===== src/rtl/frank_cu_pkg.sv =====
// frank_cu_pkg: shared definitions for the microcoded control unit.
//   - sequencer state encoding
//   - datapath control-bus field positions and the microcode LAST flag position
//   - default execute-cycle budget per instruction
package frank_cu_pkg;

    typedef enum logic [0:0] {
        ST_FETCH = 1'b0,
        ST_EXEC  = 1'b1
    } state_t;

    localparam int CB_W_DEF    = 17;
    localparam int MAX_CYC_DEF = 4;

    // Control-bus field indices
    localparam int JUMP       = 16;
    localparam int J_MODE_HI  = 15;
    localparam int J_MODE_LO  = 14;
    localparam int CALL       = 13;
    localparam int RETURN     = 12;
    localparam int ADDRIN     = 11;
    localparam int FRIN       = 10;
    localparam int WREGIN_HI  = 9;
    localparam int WREGIN_LO  = 8;
    localparam int ALUIN1     = 7;
    localparam int ALUIN2     = 6;
    localparam int FRR        = 5;
    localparam int PCW        = 4;
    localparam int ADDRW      = 3;
    localparam int FRW        = 2;
    localparam int WREGW      = 1;
    localparam int STATUSW    = 0;

    // Microcode word is {last, ctrl[CB_W-1:0]}; last sits at bit CB_W
    localparam int LAST_BIT   = CB_W_DEF;

endpackage


===== src/rtl/cu_microseq_if.sv =====
// cu_microseq_if: decode-side / datapath-side signal bundle of the sequencer.
//   i_en            sequencer enable (0 = stall)
//   i_control_input opcode, sampled in FETCH
//   i_flush         abort current instruction
//   i_uc_we/addr/data microcode write port, data = {last, ctrl}
//   o_control_bus   datapath control strobes
//   o_step          current execute step
//   o_busy          1 while executing
//   o_done          1 in the final execute cycle
// Modports: master drives the inputs (decoder/loader), slave is the sequencer.
interface cu_microseq_if #(
    parameter int OPC_W  = 4,
    parameter int CB_W   = 17,
    parameter int STEP_W = 2
);
    logic                    i_en;
    logic [OPC_W-1:0]        i_control_input;
    logic                    i_flush;
    logic                    i_uc_we;
    logic [OPC_W+STEP_W-1:0] i_uc_addr;
    logic [CB_W:0]           i_uc_data;
    logic [CB_W-1:0]         o_control_bus;
    logic [STEP_W-1:0]       o_step;
    logic                    o_busy;
    logic                    o_done;

    modport master (
        output i_en, i_control_input, i_flush, i_uc_we, i_uc_addr, i_uc_data,
        input  o_control_bus, o_step, o_busy, o_done
    );

    modport slave (
        input  i_en, i_control_input, i_flush, i_uc_we, i_uc_addr, i_uc_data,
        output o_control_bus, o_step, o_busy, o_done
    );
endinterface


===== src/rtl/cu_ucode_ram.sv =====
// cu_ucode_ram: microcode store, synchronous write / asynchronous read.
//   clk      write clock
//   we       write strobe
//   wr_addr  {opcode, step} write address; step >= MAX_CYC is dropped
//   wr_data  {last, ctrl}
//   rd_addr  {opcode, step} read address
//   rd_data  combinational read data (old data during a same-cycle write)
module cu_ucode_ram #(
    parameter int OPC_W   = 4,
    parameter int STEP_W  = 2,
    parameter int MAX_CYC = 4,
    parameter int DATA_W  = 18
) (
    input  logic                    clk,
    input  logic                    we,
    input  logic [OPC_W+STEP_W-1:0] wr_addr,
    input  logic [DATA_W-1:0]       wr_data,
    input  logic [OPC_W+STEP_W-1:0] rd_addr,
    output logic [DATA_W-1:0]       rd_data
);
    localparam int ADDR_W = OPC_W + STEP_W;
    localparam int DEPTH  = 1 << ADDR_W;

    logic [DATA_W-1:0] mem [DEPTH];
    logic              step_ok;

    assign step_ok = int'(wr_addr[STEP_W-1:0]) < MAX_CYC;

    always_ff @(posedge clk) begin
        if (we && step_ok) begin
            mem[wr_addr] <= wr_data;
        end
    end

    assign rd_data = mem[rd_addr];
endmodule


===== src/rtl/cu_microseq.sv =====
// cu_microseq: microcoded control-unit sequencer.
//   i_clk    clock, all state updates on rising edge
//   i_rst_n  synchronous active-low reset (priority over everything)
//   bus      cu_microseq_if.slave: enable, opcode, flush, microcode write port,
//            control bus / step / busy / done outputs
// FETCH latches the opcode when enabled; EXEC steps through ucode[{opc, step}]
// until an entry with LAST set or step MAX_CYC-1, then returns to FETCH.
module cu_microseq
    import frank_cu_pkg::*;
#(
    parameter int OPC_W   = 4,
    parameter int CB_W    = CB_W_DEF,
    parameter int MAX_CYC = MAX_CYC_DEF
) (
    input  logic        i_clk,
    input  logic        i_rst_n,
    cu_microseq_if.slave bus
);
    localparam int STEP_W = (MAX_CYC > 1) ? $clog2(MAX_CYC) : 1;

    state_t            state, state_n;
    logic [STEP_W-1:0] step, step_n;
    logic [OPC_W-1:0]  opc, opc_n;

    logic [CB_W:0]     uc_word;
    logic              uc_last;
    logic              term;

    logic [CB_W-1:0]   ctrl_out;
    logic              busy_out;
    logic              done_out;

    // Writes during a reset cycle are discarded
    cu_ucode_ram #(
        .OPC_W   (OPC_W),
        .STEP_W  (STEP_W),
        .MAX_CYC (MAX_CYC),
        .DATA_W  (CB_W + 1)
    ) u_ram (
        .clk     (i_clk),
        .we      (bus.i_uc_we & i_rst_n),
        .wr_addr (bus.i_uc_addr),
        .wr_data (bus.i_uc_data),
        .rd_addr ({opc, step}),
        .rd_data (uc_word)
    );

    assign uc_last = uc_word[CB_W];
    assign term    = uc_last | (step == STEP_W'(MAX_CYC - 1));

    always_ff @(posedge i_clk) begin
        if (!i_rst_n) begin
            state <= ST_FETCH;
            step  <= '0;
            opc   <= '0;
        end else begin
            state <= state_n;
            step  <= step_n;
            opc   <= opc_n;
        end
    end

    always_comb begin
        state_n  = state;
        step_n   = step;
        opc_n    = opc;
        ctrl_out = '0;
        busy_out = 1'b0;
        done_out = 1'b0;

        unique case (state)
            ST_FETCH: begin
                step_n = '0;
                if (!bus.i_flush && bus.i_en) begin
                    state_n = ST_EXEC;
                    opc_n   = bus.i_control_input;
                end
            end
            ST_EXEC: begin
                busy_out = 1'b1;
                // Stall suppresses both strobes and completion; flush only the strobes
                done_out = bus.i_en & term;
                if (bus.i_en && !bus.i_flush) begin
                    ctrl_out = uc_word[CB_W-1:0];
                end
                if (bus.i_flush) begin
                    state_n = ST_FETCH;
                    step_n  = '0;
                end else if (bus.i_en) begin
                    if (term) begin
                        state_n = ST_FETCH;
                        step_n  = '0;
                    end else begin
                        step_n = step + 1'b1;
                    end
                end
            end
            default: begin
                state_n = ST_FETCH;
                step_n  = '0;
            end
        endcase
    end

    assign bus.o_control_bus = ctrl_out;
    assign bus.o_step        = step;
    assign bus.o_busy        = busy_out;
    assign bus.o_done        = done_out;
endmodule


===== src/flat_wrapper.sv =====
// flat-port wrapper written by rule: the top's interface ports become plain ports
module cu_microseq_flat import frank_cu_pkg::*;
#(
    parameter int OPC_W   = 4,
    parameter int CB_W    = CB_W_DEF,
    parameter int MAX_CYC = MAX_CYC_DEF
)
  (i_clk, i_rst_n, bus_i_en, bus_i_control_input, bus_i_flush, bus_i_uc_we, bus_i_uc_addr, bus_i_uc_data, bus_o_control_bus, bus_o_step, bus_o_busy, bus_o_done);
  cu_microseq_if #(.OPC_W(OPC_W), .CB_W(CB_W)) bus_i ();
  input  logic i_clk;
  input  logic i_rst_n;
  input wire logic [$bits(bus_i.i_en)-1:0] bus_i_en;
  input wire logic [$bits(bus_i.i_control_input)-1:0] bus_i_control_input;
  input wire logic [$bits(bus_i.i_flush)-1:0] bus_i_flush;
  input wire logic [$bits(bus_i.i_uc_we)-1:0] bus_i_uc_we;
  input wire logic [$bits(bus_i.i_uc_addr)-1:0] bus_i_uc_addr;
  input wire logic [$bits(bus_i.i_uc_data)-1:0] bus_i_uc_data;
  output wire logic [$bits(bus_i.o_control_bus)-1:0] bus_o_control_bus;
  output wire logic [$bits(bus_i.o_step)-1:0] bus_o_step;
  output wire logic [$bits(bus_i.o_busy)-1:0] bus_o_busy;
  output wire logic [$bits(bus_i.o_done)-1:0] bus_o_done;
  assign bus_i.i_en = bus_i_en;
  assign bus_i.i_control_input = bus_i_control_input;
  assign bus_i.i_flush = bus_i_flush;
  assign bus_i.i_uc_we = bus_i_uc_we;
  assign bus_i.i_uc_addr = bus_i_uc_addr;
  assign bus_i.i_uc_data = bus_i_uc_data;
  assign bus_o_control_bus = bus_i.o_control_bus;
  assign bus_o_step = bus_i.o_step;
  assign bus_o_busy = bus_i.o_busy;
  assign bus_o_done = bus_i.o_done;
  cu_microseq #(.OPC_W(OPC_W), .CB_W(CB_W), .MAX_CYC(MAX_CYC)) u_core (.i_clk(i_clk), .i_rst_n(i_rst_n), .bus(bus_i));
endmodule

===== config.mk =====
export PLATFORM = ihp-sg13g2
export DESIGN_NAME = cu_microseq_flat
export DESIGN_NICKNAME = d
export VERILOG_FILES = /design/src/rtl/frank_cu_pkg.sv /design/src/rtl/cu_microseq_if.sv /design/src/rtl/cu_ucode_ram.sv /design/src/rtl/cu_microseq.sv /design/src/flat_wrapper.sv
export SDC_FILE = /design/constraint.sdc
export NUM_CORES = 1
export LEC_CHECK = 0
export BUFFER_PORTS_ARGS = -buffer_cell sg13g2_buf_2
export CAP_MARGIN = 40
export CORE_MARGIN = 24
export CORE_UTILIZATION = 61
export CTS_CLUSTER_DIAMETER = 60
export DETAILED_ROUTE_END_ITERATION = 7
export PLACE_DENSITY = 0.81
export SYNTH_ARGS = -nofsm -noshare
export SYNTH_HDL_FRONTEND = slang
export SYNTH_SLANG_ARGS = --single-unit

===== constraint.sdc =====
create_clock -name i_clk -period 1.7 [get_ports i_clk]
set_clock_uncertainty 0.05 [all_clocks]
set_input_delay 0.255 -clock i_clk [delete_from_list [all_inputs] [get_ports i_clk]]
set_output_delay 0.255 -clock i_clk [all_outputs]
set_load 0.01 [all_outputs]

# ---- Yosys cells after proc, flatten, opt, wreduce, memory -nomap -nowiden
# Memory sizes are Yosys's and may differ from the RTL's.
# Cells that the tools add are included.
dict set report totals {
  regBits 7
  n_memories 1
  input_bits 33
  out_inout_bits 21
  elab_cells 29
  ram_bits 1152
}
# name words word_bits read_ports rd_ports_with_merged_regs write_ports line
set mem_list {}
lappend mem_list {u_core.u_ram.mem 64 18 1 0 1 cu_ucode_ram.sv:24} ;# logic [DATA_W-1:0] mem [DEPTH];
dict set report classes {
  mux 15
  add_sub_neg 1
  bitwise 4
  eq_ne 2
  reduce_logical 3
}
# op n
set op_table {}
lappend op_table {{$mux W17} 2}
lappend op_table {{$mux W1} 8}
lappend op_table {{$mux W2} 3}
lappend op_table {{$pmux W2 S2} 1}
lappend op_table {{$ne A3 B3 Y1 const B} 1}
lappend op_table {{$add A2 B1 Y2 const B} 1}
lappend op_table {{$and A1 B1 Y1} 2}
lappend op_table {{$eq A2 B2 Y1 const B} 1}
lappend op_table {{$pmux W1 S2} 1}
lappend op_table {{$reduce_and A2 Y1} 1}
lappend op_table {{$logic_and A1 B1 Y1} 1}
lappend op_table {{$logic_not A1 Y1} 1}
lappend op_table {{$not A1 Y1} 1}
lappend op_table {{$or A1 B1 Y1} 1}

# ---- Logic depth before layout (Yosys ltp)
# Gate-level depths: netlist (run 1).
dict set report logic_depth {
  ltp_word 6
  ltp_mapped 10
  mapped_depth_nobuf 7
}

# ---- Cells and area by module
# From an unflattened synthesis (run 1), not the netlist that was laid out.
dict set report unflattened {
  cells_unflattened 3425
  hier_area_um2 100483.4
}
# module seq_area_each_um2 cells_each instances area_each_um2
set by_module_without_submodules {}
lappend by_module_without_submodules {cu_ucode_ram 56435.1 3368 1 99637.9}
lappend by_module_without_submodules {cu_microseq 342.9 57 1 845.5}

# ---- Worst setup path before layout (run 1)
# OpenSTA, ideal clock, no wires.
dict set report synth_timing {
  kind {flip-flop to output port}
  startpoint {register u_core.step[0], in the netlist u_core.bus.o_step[0]}
  endpoint {output bus_o_control_bus[0]}
  path_stages_with_launch 9
  arrival_ns 1.275
  slack_ns 0.120
  n_path_buf 4
  required_ns 1.395
  path_cell_list {dfrbpq_1 > buf_16 > buf_16 > buf_16 > buf_8 > mux4_1 > mux4_1 > mux4_1 > and2_1}
}
dict set report synth_via {
  elab_chain_len 3
}
# element line
set synth_rtl {}
lappend synth_rtl {{start: declaration} cu_microseq.sv:22} ;# logic [STEP_W-1:0] step, step_n;
lappend synth_rtl {{start signal: assignment} cu_microseq.sv:58} ;# step <= step_n;
lappend synth_rtl {{$mem_v2 Z64 W18} -}
lappend synth_rtl {{$mux W17} cu_microseq.sv:83} ;# if (bus.i_en && !bus.i_flush) begin
lappend synth_rtl {{$mux W17} cu_microseq.sv:71} ;# unique case (state)
lappend synth_rtl {{end: declaration} flat_wrapper.sv:18} ;# output wire logic [$bits(bus_i.o_control_bus)-1:0] bus_o_control_bus;
# Every way passes these cells.

# ---- Final worst setup path (run 1)
dict set report layout_timing {
  startpoint {register u_core.step[0], in the netlist u_core.bus.o_step[0]}
  endpoint {output bus_o_control_bus[8]}
}
# The elaborated chain is that of the path after synthesis.

==> results.ini, run 1 <==
[floorplanning]
die_w_um=452.9
core_area_um2=162100
die_h_um=452.9
rows=106
start_util=0.6167
tap_cells=0
die_area_um2=205100
ios=54

[worst_setup_path]
rr_startpoint=u_core.bus.o_step[0]
rrSetupSlack_ps=-90
critPathArrivalTime_ps=2050
startpoint=u_core.bus.o_step[0]
cp-end-kind=output port
crit_type=flip-flop to output port
crit_path_max_fanout=7
worstPathRequired_ps=1390
start_kind=flip-flop

[sta]
fmax_ghz=0.4246
tns_ps=-10510
tightest_slew_ps=427.3
slew_headroom=0.8296
min_period_ps=2355
drv_slew=0
hold_viol_final=0
drv_fanout=1
fin_crit_sh=1.385
fin_ws_ps=-655.3
rsz0062_at_grt=yes
final-setup-viol-count=29

[worst_hold_path]
worstHoldStart=bus_i_uc_data[12]
hold_class=input port to flip-flop

[clock_tree]
tritoncts=built
clkSlewWorstSetupHoldPaths_ps=20
cts_made_buffers=202
clockBufferDepth=4
cts_root_buffer=buf_16
cts_max_level=5
clock_latency_ps=410
clkSinkCount=1159

[routing]
drtAntennaViolNets=0
routed_wl_um=194600
drtIter0Drc=1705
drcViolationCount=0
dr_total_vias=31520
post_drt_wl_per_cell_um=38.61
viasPerCell=6.252
drt_pass1_iterations=5

[logic_synthesis]
synthXorXnorAreaFrac=0
yosys.area_share.simple=0.01383
synth.ff_latch_count=1159
synthesis.area_um2=99980
synth_cell_types=32
synth_comb_area_leader=multiplexers
yosys_most_used_dff=dfrbpq_1
avgSynthCellArea_um2=30.36
ys_seq_area_frac=0.5679
ys_warn_count=1
syn_inst=3293
synthMuxAreaShare=0.3489
synth_compound_area_frac=0.004845

[final_layout]
diodes=0
area_growth_pct=22.74
layout.cells.non_filler=5041
drive_gt1_frac=0.1420
postLayoutCoreUtil=0.7569
final_nets=5034

[status]
status=finished with violations
violations=fanout limit, setup timing

[power]
ir_worst_vdd_mv=8.142
leakage_nw=3592
total_power_mw=71.54
power_density_nw_per_um2=583.0

[global_route]
first_global_vias=33940
grt-ovfl-total=0
grt_pass1_wl_um=282300
antenna_found_initial=1
gr-usage-all-layers=0.1211
grt_max_degree=17

[place]
place_inst=4768
dp_hpwl_um=139800
globalplace.congestion=0.4832
place_ws_ps=-326.0
portBuffers=53

[job]
max_cap_violations=0

layout make-up:
cell class | count | area [um^2]
Clock buffer | 216 | 9645
Clock inverter | 28 | 181.4
Fill cell | 5556 | 39410
Inverter | 7 | 45.36
Multi-Input combinational cell | 1747 | 36890
Sequential cell | 1159 | 56780
Tie cell | 1159 | 8412
Timing Repair Buffer | 725 | 10760
final timing paths:
path	endpoint	cells after the start
worst max-delay path	bus_o_control_bus[8]	10
worst min-delay path	u_core.u_ram.mem[38][12]	2
worst max register to register	u_core.bus.o_step[1]	11
worst min register to register	u_core.u_ram.mem[40][6]	1
report_power, final:
part	internal (mW)	switching, mW
clock network	18.2	8.71
registers	39.9	0.823
logic	2.23	1.60
sequential cells by signal, indices dropped and copies added (netlist names):
signal	flops
u_core.opc	4
u_core.u_ram.mem	1152
u_core.state	1
u_core.bus.o_step	2
worst max-delay path: stages, from the launching register on:
cell      delay (ps)
dfrbpq_2         210
buf_16           100
buf_16            90
buf_16            80
buf_16            70
mux4_1           220
mux4_1           270
nor2b_1          140
a21oi_1           40
o21ai_1          250
buf_2            160
cells in the final DEF (no fill, tap or decap), types with 9 or more instances in the layout:
master	count
a21oi_1	11
a21oi_2	12
buf_1	273
buf_16	257
buf_2	155
buf_4	63
buf_8	179
dfrbpq_1	1157
dlygate4sd3_1	14
inv_1	21
inv_2	11
mux2_1	1176
mux4_1	354
nand2_1	23
nand2_2	10
nand2b_1	9
nor2_1	58
nor2_2	10
nor2b_1	14
o21ai_1	22
tiehi	1159
synthesized netlist by cell type, types with 9 or more instances:
cell type  instances  share of area
nor2_2             9        0.00098
buf_8            146          0.034
nand2b_1           9        0.00082
nand2_1           32         0.0023
nor2_1            59         0.0043
mux2_1          1179           0.21
a21oi_1           21         0.0019
nor2b_1           20         0.0018
buf_1            129         0.0094
o21ai_1           22         0.0020
buf_2             36         0.0033
mux4_1           354           0.13
buf_4             45         0.0065
buf_16            23          0.010
dfrbpq_1        1159           0.57
layer usage:
layer   vias to the layer above  track usage  wire, um
Metal2                    15030       0.2952    102900
Metal4                        8     0.003460      5561
Metal5                        -            0        94
Metal1                    15840            -         -
Metal3                      642       0.1953     86010
what timing repair did:
item | CTS | global route
endpoints found under the setup margin | 22 | 22
setup buffers | 8 | 11
gates resized for setup | 57 | 20
pin swaps | 14 | 9
endpoints found under the hold margin | 13 | 0
hold buffers | 14 | 0
logic make-up after synthesis:
logic type,Yosys count
DFF,1159
AOI/OAI and AO/OA,50
and+or+nand+nor,164
buffers and inverters,386
muxes,1533
other,1
stage by stage:
step | hold slack [ps] | area (um^2)
floorplan | 246.7 | 108400
global placement | 257.5 | 111800
detailed placement | 259.2 | 111800
CTS | 1.757 | 122400
global route | 1.836 | 122700
finish | 77.50 | 122700
Note: power is estimated with default switching activity, not from simulation.
==> run 2: changes to the inputs <==
Settings changed: CTS_BUF_LIST set to sg13g2_buf_8.
==> results.ini, run 2 (synthesis gave the netlist of run 1 again) <==
[floorplanning]
core_area_um2=162100
start_util=0.6167
ios=54
tap_cells=0
die_w_um=452.9
rows=106
die_h_um=452.9
die_area_um2=205100

[global_route]
grt_max_degree=17
antenna_found_initial=1
first_global_vias=33600
grt-ovfl-total=0
grt_pass1_wl_um=275200
gr-usage-all-layers=0.1179

[sta]
rsz0062_at_grt=yes
fin_crit_sh=1.379
fin_ws_ps=-645.0
drv_slew=0
hold_viol_final=0
tightest_slew_ps=420.6
tns_ps=-10950
min_period_ps=2345
final-setup-viol-count=21
fmax_ghz=0.4264
drv_fanout=1
slew_headroom=0.8323

[final_layout]
drive_gt1_frac=0.1452
postLayoutCoreUtil=0.7345
layout.cells.non_filler=5070
mostFrequentLayoutCells=mux2_1 (1176), tiehi (1159), dfrbpq_1 (1157)
regMostFlops=u_core.u_ram.mem
diodes=0
final_nets=5063
fillCellCount=5945
area_growth_pct=19.10
largest_reg_flops=1152
final_common_cell=mux2_1

[clock_tree]
cts_made_buffers=202
clkSinkCount=1159
cts_root_buffer=buf_8
clockBufferDepth=4
tritoncts=built
clkSlewWorstSetupHoldPaths_ps=30
clock_latency_ps=470
cts_max_level=5

[power]
total_power_mw=61.11
p_comb_frac=0.063
leakage_nw=3684
pwr-share-clk=0.272
ir_worst_vdd_mv=8.865
power_density_nw_per_um2=513.2
p_seq_frac=0.665
swShare=0.1563
p_sw_mw=9.551
p_int_mw=51.56

[routing]
drtIter0Drc=1545
post_drt_wl_per_cell_um=37.47
dr_total_vias=31250
drtAntennaViolNets=0
routed_wl_um=190000
viasPerCell=6.163
drt_pass1_iterations=5
drcViolationCount=0

[status]
violations=fanout limit, setup timing
status=finished with violations

[worst_setup_path]
critPathTopFamily=multiplexers
path_cells=buf_16 > buf_16 > buf_8 > mux4_1 > mux4_1 > nor2b_2 > a21oi_2 > o21ai_1 > buf_2
critPathMaxStageDelay_ps=270
worstPathRequired_ps=1390
critPathArrivalTime_ps=2040
crit_path_max_fanout=8
start_kind=flip-flop
crit_type=flip-flop to output port
worst-path-buf-inv=4
critPathSlowestCell=mux4_1
cp-end-kind=output port

[job]
max_cap_violations=0

[worst_hold_path]
hold_class=input port to flip-flop

[place]
globalplace.congestion=0.4832
place_ws_ps=-326.0
portBuffers=53
dp_hpwl_um=139800
place_inst=4768

-- run 2: changes by cell type in the layout (fill, tap and decap cells not counted), sizes merged --
cell and change:
dlygate4sd3 +10, buf +19
-- run 2: area by class of cell --
type / instances / area, um^2 / share of cell area
clock buffers: 216 / 5095 / 0.04279
clock inverters: 28 / 181.4 / 0.001524
inverters: 7 / 45.36 / 0.0003809
multi-input cells: 1747 / 36910 / 0.3100
flip-flops and latches: 1159 / 56780 / 0.4768
tie cells: 1159 / 8412 / 0.07064
repair buffers: 754 / 11650 / 0.09784
-- run 2: path summary, 6_finish.rpt --
kind / slack, ps / cells past startpoint / from / to
worst max-delay path: -640 / 9 / u_core.bus.o_step[0] / bus_o_control_bus[7]
worst min-delay path: 60 / 2 / bus_i_uc_data[10] / u_core.u_ram.mem[4][10]
worst max register to register: -100 / 11 / u_core.bus.o_step[0] / u_core.bus.o_step[0]
worst min register to register: 270 / 1 / u_core.u_ram.mem[12][15] / u_core.u_ram.mem[12][15]
-- run 2: power by group through the flow --
stage | combinational [mW] | clock [mW] | sequential, mW
2_1_floorplan | 2.83 | 0 | 40.7
3_3_place_gp | 3.54 | 0 | 40.9
3_5_place_dp | 3.62 | 0 | 41.0
4_1_cts | 3.75 | 16.5 | 40.6
5_1_grt | 4.13 | 17.5 | 40.8
6_report | 3.85 | 16.6 | 40.7
-- run 2: routing by layer --
metal | vias to the layer above | global-route usage | wire length [um]
Metal4 | 13 | 0.003847 | 3956
Metal2 | 14910 | 0.2824 | 100400
Metal5 | - | 0.001044 | 485
Metal3 | 457 | 0.1926 | 85110
Metal1 | 15870 | - | -
-- run 2: per-stage QoR --
step / hold WS [ps] / area, um^2
3_3_place_gp: 257.5 / 111800
5_1_grt: 2.520 / 119100
4_1_cts: 9.145 / 118600
2_1_floorplan: 246.7 / 108400
6_report: 60.66 / 119100
3_5_place_dp: 259.2 / 111800
-- run 2: what timing repair did --
action,in CTS,in global routing
pin swaps,21,9
hold buffers,24,0
setup buffers,21,20
resized for setup,95,32
endpoints found under the hold margin,36,0
setup endpoints to repair,22,22
==> run 3: changes to the inputs <==
Settings changed: CAP_MARGIN 40 to unset, CELL_PAD_IN_SITES_DETAIL_PLACEMENT set to 1, CELL_PAD_IN_SITES_GLOBAL_PLACEMENT set to 1, CORE_UTILIZATION 61 to 56, PLACE_DENSITY 0.81 to unset, PLACE_DENSITY_LB_ADDON set to 0.1.
==> results.ini, run 3 (synthesis gave the netlist of run 1 again) <==
[worst_setup_path]
start_kind=flip-flop
crit_type=flip-flop to output port
worstPathRequired_ps=1390
crit_path_max_fanout=7
cp-end-kind=output port
critPathArrivalTime_ps=2060

[power]
ir_worst_vdd_mv=8.738
leakage_nw=4161
p_seq_frac=0.663
p_comb_frac=0.062
pwr-share-clk=0.275
power_density_nw_per_um2=520.9
p_sw_mw=9.664
p_int_mw=51.65
swShare=0.1576

[sta]
fmax_ghz=0.4228
hold_viol_final=0
tightest_slew_ps=524.5
slew_headroom=0.7908
drv_slew=0
final-setup-viol-count=21
rsz0062_at_grt=yes
tns_ps=-11330
min_period_ps=2365
fin_crit_sh=1.391
fin_ws_ps=-665.2
drv_fanout=1

[routing]
dr_total_vias=30700
drcViolationCount=0
drt-metal2-wl_um=107400
drtAntennaViolNets=0
drt_pass1_iterations=5
drtIter0Drc=1283
viasPerCell=6.075
post_drt_wl_per_cell_um=39.15
routed_wl_um=197800
dr_wl_metal4_um=2077
wl_metal3_um=88380

[floorplanning]
rows=111
core_area_um2=177200
tap_cells=0
start_util=0.5641
die_area_um2=221400
die_w_um=470.5
die_h_um=470.5
ios=54

[status]
violations=fanout limit, setup timing
status=finished with violations

[global_route]
grt_max_degree=17
grt-ovfl-total=0
metal2_usage=0.2773
grtUsagemetal4=0.0007273
metal3_usage=0.1869
grt_pass1_wl_um=289000
antenna_found_initial=2
grt.busiest_layer=Metal2
gr-usage-all-layers=0.1142
first_global_vias=34590

[final_layout]
area_growth_pct=17.73
final_common_cell=mux2_1
layout.cells.non_filler=5053
regArea_um2=56780
final_nets=5042
mostFrequentLayoutCells=mux2_1 (1173), tiehi (1159), dfrbpq_1 (1157)
regMostFlops=u_core.u_ram.mem
drive_gt1_frac=0.1411
multiInputGateArea_um2=36860
largest_reg_flops=1152
final_area_um2=117700
diodes=0
fillCellCount=9051

[place]
dp_hpwl_um=149200
placed_cell_area_um2=111300
place_inst=4773
globalplace.congestion=0.5101
portBuffers=53
place_ws_ps=-375.2

[clock_tree]
cts_root_buffer=buf_8
cts_made_buffers=204
clockBufferDepth=4
tritoncts=built
clkSinkCount=1159
clkSlewWorstSetupHoldPaths_ps=30
clock_latency_ps=470
cts_max_level=5

[job]
max_cap_violations=0

[worst_hold_path]
hold_class=input port to flip-flop

## run 3: final cells by class
type,instances,area share
sequential,1159,0.4824
clock buffer,219,0.04389
timing repair buffer,731,0.08691
tie,1159,0.07146
inverter,7,0.0003854
clock inverter,31,0.001742
multi-input combinational,1747,0.3132
## run 3: power by group through the flow
stage | Clock (mW) | Sequential, mW | Combinational [mW]
3_5_place_dp | 0 | 41.0 | 3.69
6_report | 16.8 | 40.6 | 3.83
5_1_grt | 18.0 | 40.8 | 4.15
2_1_floorplan | 0 | 40.7 | 2.83
4_1_cts | 16.9 | 40.6 | 3.76
3_3_place_gp | 0 | 41.0 | 3.60
## run 3: critical path: stages (launching register included)
cell	delay, ps
dfrbpq_2	260
buf_8	110
buf_16	80
buf_16	70
buf_2	80
mux4_1	260
mux4_1	210
mux4_1	310
and2_1	120
buf_2	90
## run 3: path summary, 6_finish.rpt
kind / startpoint / to / slack, ps / cells past startpoint
max: u_core.bus.o_step[0] / bus_o_control_bus[2] / -670 / 9
min: bus_i_uc_data[14] / u_core.u_ram.mem[3][14] / 80 / 2
max reg2reg: u_core.bus.o_step[0] / u_core.state / -70 / 11
min reg2reg: u_core.u_ram.mem[1][10] / u_core.u_ram.mem[1][10] / 270 / 1
## run 3: per-stage QoR
step / hold WS, ps / total power, mW / utilization
after floorplan: 246.7 / 43.48 / -
after global placement: 257.6 / 44.56 / 0.6280
after detailed placement: 259.4 / 44.69 / 0.6280
after CTS: 3.507 / 61.32 / 0.6630
after global routing: 11.60 / 62.87 / 0.6641
final: 77.90 / 61.31 / 0.6641
## run 3: repair_timing
action                     4_1_cts  5_1_grt
hold buffers                    19        2
hold endpoints to repair        34        2
setup endpoints to repair       21       21
resized for setup               52       29
setup buffers                    8        3
pin swaps                        5        8
## run 3: layer usage
metal | share of wire | vias up
Metal1 | - | 15870
Metal2 | 0.54 | 14570
Metal3 | 0.45 | 249
Metal4 | 0.010 | 4
Metal5 | 0.000035 | -
